--- config.mk ---
export PLATFORM = asap7
export DESIGN_NAME = cpu_clken_gen
export DESIGN_NICKNAME = d
export VERILOG_FILES = /design/src/rtl/cpu_clken_gen.sv
export SDC_FILE = /design/constraint.sdc
export NUM_CORES = 1
export LEC_CHECK = 0
export ABC_AREA = 1
export BUFFER_PORTS_ARGS = -buffer_cell BUFx2_ASAP7_75t_R
export CORE_AREA = 1 1 5.1 5.3
export CORNER = WC
export CTS_CLUSTER_DIAMETER = 25
export DETAILED_ROUTE_END_ITERATION = 6
export DIE_AREA = 0 0 6.1 6.3
export SKIP_LAST_GASP = 1
export SLEW_MARGIN = 0
export SYNTH_ARGS = -nofsm -noshare
export SYNTH_HDL_FRONTEND = slang
export SYNTH_SLANG_ARGS = --single-unit
--- constraint.sdc ---
# times in ps, capacitances in fF
create_clock -name clk -period 350 [get_ports clk]
set_clock_uncertainty 10 [all_clocks]
set_input_delay 70 -clock clk [delete_from_list [all_inputs] [get_ports clk]]
set_output_delay 70 -clock clk [all_outputs]
set_load 2 [all_outputs]
--- src/rtl/cpu_clken_gen.sv ---
// CPU clock-enable generator: divides the 28 MHz master clock into 3.5/7/14/28 MHz
// rising/falling enables, switching speed only on 3.5 MHz period boundaries.
module cpu_clken_gen (
  input  logic       clk,
  input  logic       rst_n,
  input  logic [3:0] cpu_speed,
  input  logic       slow_req,
  input  logic       hold,
  output logic       clken_p,
  output logic       clken_n,
  output logic       tick3m5,
  output logic [1:0] speed_active,
  output logic       speed_changed
);

  logic [2:0] cnt_reg;
  logic [1:0] spd_reg;
  logic       hold_reg;
  logic       chg_reg;
  logic [1:0] req;
  logic [2:0] phase_mask;
  logic [2:0] half_phase;

  assign req = slow_req ? 2'd0 : ((cpu_speed > 4'd3) ? 2'd3 : cpu_speed[1:0]);

  always_ff @(posedge clk or negedge rst_n) begin
    if (!rst_n) begin
      cnt_reg  <= 3'd0;
      spd_reg  <= 2'd0;
      hold_reg <= 1'b0;
      chg_reg  <= 1'b0;
    end else begin
      cnt_reg  <= cnt_reg + 3'd1;
      hold_reg <= hold;
      // Speed is only resampled at the end of a 3.5 MHz period.
      if (cnt_reg == 3'd7) begin
        spd_reg <= req;
        chg_reg <= (req != spd_reg);
      end else begin
        chg_reg <= 1'b0;
      end
    end
  end

  // mask = D-1 and half = D/2; at D=1 both are 0, so the falling enable
  // degenerates to "every cycle" without a special case.
  assign phase_mask = 3'b111 >> spd_reg;
  assign half_phase = 3'b100 >> spd_reg;

  assign clken_p       = rst_n & ~hold_reg & ((cnt_reg & phase_mask) == 3'd0);
  assign clken_n       = rst_n & ~hold_reg & ((cnt_reg & phase_mask) == half_phase);
  assign tick3m5       = rst_n & (cnt_reg == 3'd0);
  assign speed_active  = spd_reg;
  assign speed_changed = chg_reg;

endmodule
==> results of run 1 <==
## what timing repair did
| action | in CTS | in global routing |
|---|---|---|
| setup endpoints to repair | 3 | 3 |
| setup buffers | 1 | 2 |
| pin swaps | 1 | 2 |
| resized for setup | 4 | 0 |
| hold buffers | 0 | 0 |
## routing by layer
layer | vias up | share of wire (%)
M7 | - | 0
M6 | 0 | 0
M5 | 0 | 7.3
M4 | 8 | 13
M3 | 26 | 45
M2 | 247 | 33
M1 | 187 | -
## cell type report
class / count / share of cell area, %
clock buffer: 4 / 3.25
inverter: 9 / 5.04
tap: 30 / 9.76
sequential: 7 / 29.6
timing repair buffer: 21 / 17.7
multi-input combinational: 25 / 31.2
tie: 7 / 3.41
## synth_stat cells
library cell	n	area, um^2
INVx2	1	0.0583
XOR2x2	4	0.642
INVx1	7	0.306
AND4x1	1	0.102
AND2x4	1	0.146
AND2x2	1	0.0875
AO21x1	5	0.437
DFFASRHQNx1	7	2.65
NOR2x1	4	0.350
NAND2x1	1	0.0875
TIEHIx1	1	0.0437
AOI21x1	4	0.467
OA21x2	2	0.204
OR4x1	1	0.102
AOI211x1	1	0.175
INVx4	1	0.0875
## cell usage in the layout, fill, tap and decap left out
master       instances
BUFx2               21
INVx1                7
DFFASRHQNx1          7
TIEHIx1              7
AO21x1               5
NOR2x1               4
XOR2x2               4
AOI21x1              4
BUFx3                4
OA21x2               2
INVx2                1
INVx4                1
AND2x2               1
NAND2x1              1
AOI211x1             1
OR4x1                1
AND4x1               1
AND2x4               1
## metrics by stage
step | total power, W | setup slack, ps | area (um^2)
floorplan | 0.0000194 | 28.7 | 6.21
global placement | 0.0000223 | 13.8 | 8.40
detailed placement | 0.0000223 | 11.0 | 8.40
CTS | 0.0000378 | -44.7 | 8.82
global route | 0.0000393 | -53.9 | 8.97
finish | 0.0000376 | -42.5 | 8.97
## where the power goes
part            total [W]  internal [W]  switching [W]  leakage, nW
Clock           0.0000151    0.00000892     0.00000615         3.77
Sequential      0.0000143     0.0000137    0.000000661         16.0
Combinational  0.00000823    0.00000442     0.00000373         72.3
Total           0.0000376     0.0000270      0.0000105         92.1
## how the worst min path moves through the flow
stage           from    endpoint  slack [ps]  depth (start not counted)
3_5_place_dp    hold    hold_reg          67                          1
6_report        hold    hold_reg           8                          1
2_1_floorplan  rst_n  cnt_reg[0]          32                          0
4_1_cts         hold    hold_reg           6                          1
5_1_grt         hold    hold_reg           6                          1
3_3_place_gp    hold    hold_reg          67                          1
## kinds of logic (layout without fill, tap and decap cells)
| family | after synthesis | after routing | synth area share, % |
|---|---|---|---|
| AOI/OAI and AO/OA | 12 | 12 | 21.6 |
| and+or+nand+nor | 9 | 9 | 14.7 |
| xor gates and xnor gates | 4 | 4 | 10.8 |
| other | 1 | 7 | 0.735 |
| buffers and inverters | 9 | 34 | 7.60 |
| DFF | 7 | 7 | 44.6 |
## critical path, stage by stage (launching register included)
cell and delay (ps):
DFFASRHQNx1 123, AND2x2 53, AO21x1 36, AOI21x1 18
BUFx3 29
==> results.sh, run 1 <==
export IMPL_grt_pass1_vias=453
export IMPL_ff2ff_setup_slack_ps=22
export IMPL_nNetsFinal=82
export IMPL_fin_util_pct=54.7
export IMPL_multi_input_area_um2=2.80
export IMPL_finalNonFillerCells=103
export IMPL_grt_max_degree=8
export IMPL_rsz0062_at_grt="true"
export IMPL_wl_per_cell_um=0.932
export IMPL_finalHoldViolCount=0
export IMPL_drcViolationCount=0
export IMPL_grt_use_m2_pct=5.91
export IMPL_wirelength_um=96
export IMPL_clkLatencyLatePin_ps=53
export IMPL_nFillCells=104
export IMPL_yosysWarningCount=1
export IMPL_io_buffers=13
export IMPL_critPathArrivalTime_ps=312
export IMPL_grt_use_m3_pct=6.10
export IMPL_min_period_ps=392
export IMPL_tightestPinTransition_ps=90.8
export IMPL_route_m4_wl_um=12
export IMPL_min_path_type="in -> reg"
export IMPL_seq_area_um2=2.65
export IMPL_grt_pass1_wl_um=162
export IMPL_clk_pin_slew_ps=22
export IMPL_synth_seq_area_share_pct=44.6
export IMPL_use_m4_pct=1.95
export IMPL_irDropWorstVdd_uv=839
export IMPL_drtIter0Drc=0
export IMPL_max_slew_margin_rel_pct=71.6
export IMPL_drtPass1Iterations=1
export IMPL_grtUsageTotal_pct=3.47
export IMPL_clock_path_buffers=2
export IMPL_die_w_um=6.10
export IMPL_worstReg2RegEnd="speed_changed"
export IMPL_ys_seq_elements=7
export IMPL_setup_violations_final=2
export IMPL_clock_root_buffer="BUFx2"
export IMPL_p_leak_nw=92.1
export IMPL_drive_above_1_share_pct=47.9
export IMPL_cts_htree_levels=1
export IMPL_fin_ws_ps=-42.5
export IMPL_drt_m2_wl_um=32
export IMPL_floorplan_rows=15
export IMPL_tritoncts="built"
export IMPL_area_delta_synth_final_pct=50.7
export IMPL_dr_wl_m3_um=43
export IMPL_core_area_um2=16.4
export IMPL_startpoint="speed_active[1]"
export IMPL_fmax_ghz=2.55
export IMPL_antennaDiodeCount=0
export IMPL_outcome="finished with violations"
export IMPL_gp_congestion=0.483
export IMPL_synth_cells=42
export IMPL_syn_area_um2=5.95
export IMPL_boundaryPins=14
export IMPL_synth_avg_cell_area_um2=0.142
export IMPL_cellPowerDensity_mw_per_mm2=4200
export IMPL_die_h_um=6.30
export IMPL_crit_required_ps=270
export IMPL_startpoint_type="flop"
export IMPL_reg2reg_depth=5
export IMPL_dp_hpwl_um=81.5
export IMPL_final_antenna_net_count=0
export IMPL_clock_sinks=7
export IMPL_cap_violations=0
export IMPL_finalSetupTns_ps=-82.8
export IMPL_overflow=0
export IMPL_start_util_pct=36.3
export IMPL_die_area_um2=38.4
export IMPL_critPathCaptureType="output port"
export IMPL_r2r_start="speed_active[1]"
export IMPL_violations="setup timing"
export IMPL_crit_end="clken_n"
export IMPL_via_per_inst=4.54
export IMPL_numCtsBuffers=3
export IMPL_crit_type="reg -> out"
export IMPL_min_period_over_period_pct=112
export IMPL_largest_reg_flops=3
export IMPL_post_place_cells=96
export IMPL_busiest_layer="M3"
export IMPL_path_max_fanout=5
export IMPL_hold_ws_ps=7.51
export IMPL_netlist_cell_type_count=16
export IMPL_vias=468
export IMPL_slew_viol_final=0
Note: power is estimated with default switching activity, not from simulation.
==> run 2: changes to the inputs <==
- GPL_TIMING_DRIVEN: not set -> 0
- SETUP_SLACK_MARGIN: not set -> 5.0
- SLEW_MARGIN: 0 -> not set
==> run 2 against run 1 <==
The run still ends with setup timing unresolved; sequential power barely moved; final cell count rose by 4.9%; clock power rose by 3%; via count rose by 1.9%; combinational power rose by 14%; total power rose by 3.9%; global-route usage barely moved; final area rose by 6.0%; sequential cell count did not move; core utilization rose by 3.3 points; critical path type unchanged; critical endpoint is now clken_p.
==> results.sh, run 2 (synthesis results as in run 1) <==
export IMPL_grtUsageTotal_pct=3.43
export IMPL_drtPass1Iterations=2
export IMPL_numCtsBuffers=3
export IMPL_cap_violations=0
export IMPL_irDropWorstVdd_uv=919
export IMPL_final_cell_mix="22 x BUFx2, 7 x INVx1, 7 x DFFASRHQNx1, 7 x TIEHIx1, 7 x BUFx3"
export IMPL_clk_pin_slew_ps=24
export IMPL_min_period_over_period_pct=110
export IMPL_finalHoldViolCount=0
export IMPL_fin_util_pct=58.0
export IMPL_ff2ff_setup_slack_ps=36
export IMPL_crit_type="reg -> out"
export IMPL_worstReg2RegEnd="speed_changed"
export IMPL_outcome="finished with violations"
export IMPL_p_leak_nw=106
export IMPL_wirelength_um=102
export IMPL_rsz0062_at_grt="true"
export IMPL_finalNonFillerCells=108
export IMPL_nNetsFinal=87
export IMPL_r2r_start="cnt_reg[0]"
export IMPL_violations="setup timing"
export IMPL_slew_viol_final=0
export IMPL_start_util_pct=36.3
export IMPL_max_slew_margin_rel_pct=76.4
export IMPL_reg2reg_depth=6
export IMPL_layout_commonest_cell="BUFx2"
export IMPL_crit_end="clken_p"
export IMPL_tritoncts="built"
export IMPL_tightestPinTransition_ps=75.7
export IMPL_drtIter0Drc=1
export IMPL_critPathArrivalTime_ps=304
export IMPL_crit_required_ps=270
export IMPL_cts_htree_levels=1
export IMPL_fin_ws_ps=-34.5
export IMPL_hold_ws_ps=4.26
export IMPL_floorplan_rows=15
export IMPL_final_area_um2=9.51
export IMPL_path_max_fanout=4
export IMPL_grt_max_degree=10
export IMPL_clock_root_buffer="BUFx2"
export IMPL_die_h_um=6.30
export IMPL_cellPowerDensity_mw_per_mm2=4110
export IMPL_die_area_um2=38.4
export IMPL_area_delta_synth_final_pct=59.8
export IMPL_min_period_ps=384
export IMPL_core_area_um2=16.4
export IMPL_clock_path_buffers=2
export IMPL_fmax_ghz=2.60
export IMPL_overflow=0
export IMPL_wl_per_cell_um=0.944
export IMPL_clock_sinks=7
export IMPL_post_place_cells=91
export IMPL_largest_reg_flops=3
export IMPL_grt_pass1_wl_um=160
export IMPL_dp_hpwl_um=77.9
export IMPL_startpoint_type="flop"
export IMPL_finalSetupTns_ps=-63.9
export IMPL_die_w_um=6.10
export IMPL_min_path_type="in -> reg"
export IMPL_vias=477
export IMPL_antennaDiodeCount=0
export IMPL_boundaryPins=14
export IMPL_via_per_inst=4.42
export IMPL_grt_pass1_vias=422
export IMPL_placed_cell_area_um2=8.03
export IMPL_startpoint="speed_active[0]"
export IMPL_io_buffers=13
export IMPL_setup_violations_final=2
export IMPL_drcViolationCount=0
export IMPL_drive_above_1_share_pct=51.3
export IMPL_gp_congestion=0.491
export IMPL_critPathCaptureType="output port"
export IMPL_clkLatencyLatePin_ps=55
export IMPL_final_antenna_net_count=0
[run 2: cell types whose count changed in the layout (fill, tap and decap cells not counted), sizes merged]
cell	change
BUF	+5
[run 2: power by group]
part	switching, W	internal (W)
registers	0.000000405	0.0000136
clock network	0.00000670	0.00000894
logic	0.00000419	0.00000511
total	0.0000113	0.0000277
[run 2: what timing repair did]
item	CTS	global route
hold buffers	0	2
endpoints found under the setup margin	2	3
pin swaps	0	2
hold endpoints to repair	0	4
gates resized for setup	4	3
setup buffers	6	5
[run 2: layer usage]
layer / track usage [%] / vias to the layer above / wire length [um]
M7: 0 / - / 0
M5: 3.05 / 0 / 7
M4: 2.64 / 9 / 11
M2: 6.92 / 250 / 38
M1: - / 197 / -
M6: 0 / 0 / 0
M3: 4.88 / 21 / 45
[run 2: worst min path at each step]
stage	start	endpoint	slack, ps	depth (start not counted)
5_1_grt	hold	hold_reg	0.04	1
3_5_place_dp	rst_n	cnt_reg[1]	64	1
2_1_floorplan	rst_n	cnt_reg[0]	32	0
3_3_place_gp	rst_n	cnt_reg[1]	64	1
4_1_cts	rst_n	cnt_reg[1]	3	1
6_report	hold	hold_reg	4	1
[run 2: worst max-delay path, cell delays in order (launching register included)]
cell         delay [ps]
DFFASRHQNx1         116
BUFx3                45
OA21x2               37
AOI211x1             20
BUFx3                33
[run 2: cell type report]
class | instances | area [um^2]
Tap cell | 30 | 0.875
Timing Repair Buffer | 26 | 2.07
Multi-Input combinational cell | 25 | 2.86
Fill cell | 102 | 6.90
Tie cell | 7 | 0.306
Inverter | 9 | 0.452
Clock buffer | 4 | 0.292
Sequential cell | 7 | 2.65
[run 2: stage by stage]
| stage | power, W | setup WS (ps) |
|---|---|---|
| finish | 0.0000391 | -34.5 |
| global route | 0.0000407 | -44.3 |
| CTS | 0.0000384 | -32.3 |
| detailed placement | 0.0000218 | -5.19 |
| global placement | 0.0000218 | -5.62 |
| floorplan | 0.0000194 | 28.7 |
==> run 3: changes to the inputs <==
- ABC_AREA: 1 -> 0
==> run 3 against run 2 <==
The flow still finishes with violations (setup timing); total power increased by 1.2%; sequential cell count stayed put; non-clock buffer count increased by 3; synthesized cell count is 4.8% higher; sequential power barely moved; core utilization is 3.4 points higher; fmax shrank 4.3%; hold slack improved by 20 ps; wire length grew 25%.
==> results.sh, run 3 <==
export IMPL_reg2reg_depth=5
export IMPL_cts_htree_levels=1
export IMPL_synth_cells=44
export IMPL_overflow=0
export IMPL_drcViolationCount=0
export IMPL_vias=527
export IMPL_fmax_ghz=2.49
export IMPL_io_buffers=13
export IMPL_core_area_um2=16.4
export IMPL_clk_pin_slew_ps=23
export IMPL_synth_top_area_share_pct=41.5
export IMPL_min_period_over_period_pct=115
export IMPL_min_path_type="in -> async"
export IMPL_power_frac_seq_pct=35.1
export IMPL_clkLatencyLatePin_ps=54
export IMPL_final_cell_mix="26 x BUFx2, 7 x DFFASRHQNx1, 7 x TIEHIx1, 4 x OA21x2"
export IMPL_r2r_start="cnt_reg[1]"
export IMPL_clkPwrFrac_pct=39.6
export IMPL_boundaryPins=14
export IMPL_tritoncts="built"
export IMPL_irDropWorstVdd_uv=1070
export IMPL_synthTopCellsByCount="7 x DFFASRHQNx1, 4 x OA21x2, 3 x INVx1, 3 x OR3x1"
export IMPL_rsz0062_at_grt="true"
export IMPL_drtIter0Drc=10
export IMPL_critPathArrivalTime_ps=322
export IMPL_synth_ff_type="DFFASRHQNx1"
export IMPL_netlist_cell_type_count=25
export IMPL_p_int_w=0.0000277
export IMPL_die_w_um=6.10
export IMPL_die_area_um2=38.4
export IMPL_wl_per_cell_um=1.15
export IMPL_die_h_um=6.30
export IMPL_p_sw_share_pct=29.6
export IMPL_grt_pass1_vias=491
export IMPL_synth_seq_area_share_pct=41.5
export IMPL_drtPass1Iterations=2
export IMPL_crit_required_ps=270
export IMPL_ff2ff_setup_slack_ps=-2
export IMPL_finalHoldViolCount=0
export IMPL_outcome="finished with violations"
export IMPL_path_max_fanout=4
export IMPL_grt_max_degree=10
export IMPL_grtUsageTotal_pct=4.20
export IMPL_ys_seq_elements=7
export IMPL_power_frac_comb_pct=25.3
export IMPL_gp_congestion=0.475
export IMPL_nNetsFinal=90
export IMPL_violations="setup timing"
export IMPL_layout_commonest_cell="BUFx2"
export IMPL_clock_sinks=7
export IMPL_clock_path_buffers=2
export IMPL_start_util_pct=39.0
export IMPL_crit_slowest_cell="DFFASRHQNx1"
export IMPL_dp_hpwl_um=92.5
export IMPL_crit_type="reg -> out"
export IMPL_antennaDiodeCount=0
export IMPL_cap_violations=0
export IMPL_post_place_cells=93
export IMPL_fin_util_pct=61.3
export IMPL_min_period_ps=402
export IMPL_tightestPinTransition_ps=61.7
export IMPL_cellPowerDensity_mw_per_mm2=3930
export IMPL_drive_above_1_share_pct=60.5
export IMPL_floorplan_rows=15
export IMPL_switchingPower_w=0.0000117
export IMPL_p_leak_nw=130
export IMPL_yosys_cell_count_top_type="DFFASRHQNx1"
export IMPL_slew_viol_final=0
export IMPL_nFillCells=103
export IMPL_cpLargestDelayFamily="flip-flops"
export IMPL_path_buf_inv=2
export IMPL_area_delta_synth_final_pct=57.2
export IMPL_grt_pass1_wl_um=198
export IMPL_fin_ws_ps=-51.8
export IMPL_cpPeakStageDelay_ps=92
export IMPL_synth_avg_cell_area_um2=0.145
export IMPL_syn_area_um2=6.40
export IMPL_async_reset_ff_share_pct=100
export IMPL_hold_ws_ps=24.1
export IMPL_startpoint_type="flop"
export IMPL_critPathCaptureType="output port"
export IMPL_finalNonFillerCells=111
export IMPL_numCtsBuffers=3
export IMPL_largest_reg_flops=3
export IMPL_via_per_inst=4.75
export IMPL_crit_top_cell="OA21x2"
export IMPL_worstPathCellList="BUFx12 -> AND4x2 -> OA21x2 -> OA21x2 -> BUFx6f"
export IMPL_wirelength_um=128
export IMPL_final_antenna_net_count=0
export IMPL_worstReg2RegEnd="speed_active[0]"
export IMPL_max_slew_margin_rel_pct=80.7
export IMPL_synth_top_cell_by_area="DFFASRHQNx1"
export IMPL_setup_violations_final=5
export IMPL_clock_root_buffer="BUFx2"
export IMPL_yosysWarningCount=1
export IMPL_synth_area_leaders="DFFASRHQNx1 41%, OA21x2 6.4%, BUFx12f 4.1%"
-- run 3: cell type report --
cell class / count / area (um^2) / area share (%)
Buffer: 1 / 0.233 / 2.32
Clock buffer: 4 / 0.292 / 2.90
Inverter: 6 / 0.437 / 4.35
Multi-Input combinational cell: 28 / 2.96 / 29.4
Sequential cell: 7 / 2.65 / 26.4
Tap cell: 30 / 0.875 / 8.70
Tie cell: 7 / 0.306 / 3.04
Timing Repair Buffer: 28 / 2.30 / 22.9
-- run 3: kinds of logic (layout without fill, tap and decap cells) --
group                  Yosys count  in the layout  share of synthesized area, %
AO/OA/AOI/OAI                   11             11                          18.5
flip-flops                       7              7                          41.5
other                            1              7                         0.683
buffers and inverters            8             39                          11.6
AND/OR/NAND/NOR                 16             16                          25.3
XOR/XNOR                         1              1                          2.51
-- run 3: power by group through the flow --
| stage | logic (W) | registers, W | clock network (W) |
|---|---|---|---|
| CTS | 0.00000897 | 0.0000139 | 0.0000157 |
| floorplan | 0.00000508 | 0.0000143 | 0 |
| global placement | 0.00000778 | 0.0000144 | 0 |
| global route | 0.0000105 | 0.0000139 | 0.0000171 |
| detailed placement | 0.00000783 | 0.0000144 | 0 |
| finish | 0.0000100 | 0.0000139 | 0.0000157 |
-- run 3: worst max-delay path by stage --
| stage | startpoint | to | cells past startpoint |
|---|---|---|---|
| 2_1_floorplan | speed_active[0] | clken_p | 4 |
| 3_3_place_gp | speed_active[0] | clken_p | 5 |
| 3_5_place_dp | speed_active[0] | clken_p | 5 |
| 4_1_cts | speed_active[1] | clken_n | 5 |
| 5_1_grt | speed_active[0] | clken_n | 5 |
| 6_report | speed_active[1] | clken_n | 5 |
-- run 3: metal layers --
metal,wire length (um),track usage (%),share of wire (%),up-vias
M4,14,1.83,11,8
M5,7,3.37,5.5,0
M2,38,7.35,30,270
M1,-,-,-,215
M6,0,0,0,0
M3,68,8.14,53,34
M7,0,0,0,-
-- run 3: stage by stage --
stage / cell area [um^2] / total power, W / worst slack [ps] / setup TNS, ps
floorplan: 6.66 / 0.0000194 / 8.54 / 0
global placement: 8.49 / 0.0000221 / -19.3 / -23.4
detailed placement: 8.49 / 0.0000222 / -22.2 / -26.6
CTS: 9.37 / 0.0000386 / -51.5 / -133
global route: 10.1 / 0.0000415 / -59.6 / -168
finish: 10.1 / 0.0000396 / -51.8 / -118
-- run 3: repair_timing --
action	4_1_cts	5_1_grt
pin swaps	1	4
setup endpoints to repair	3	5
cloned	0	0
gates resized for setup	4	7
endpoints found under the hold margin	0	4
hold buffers	0	3
setup buffers	8	4
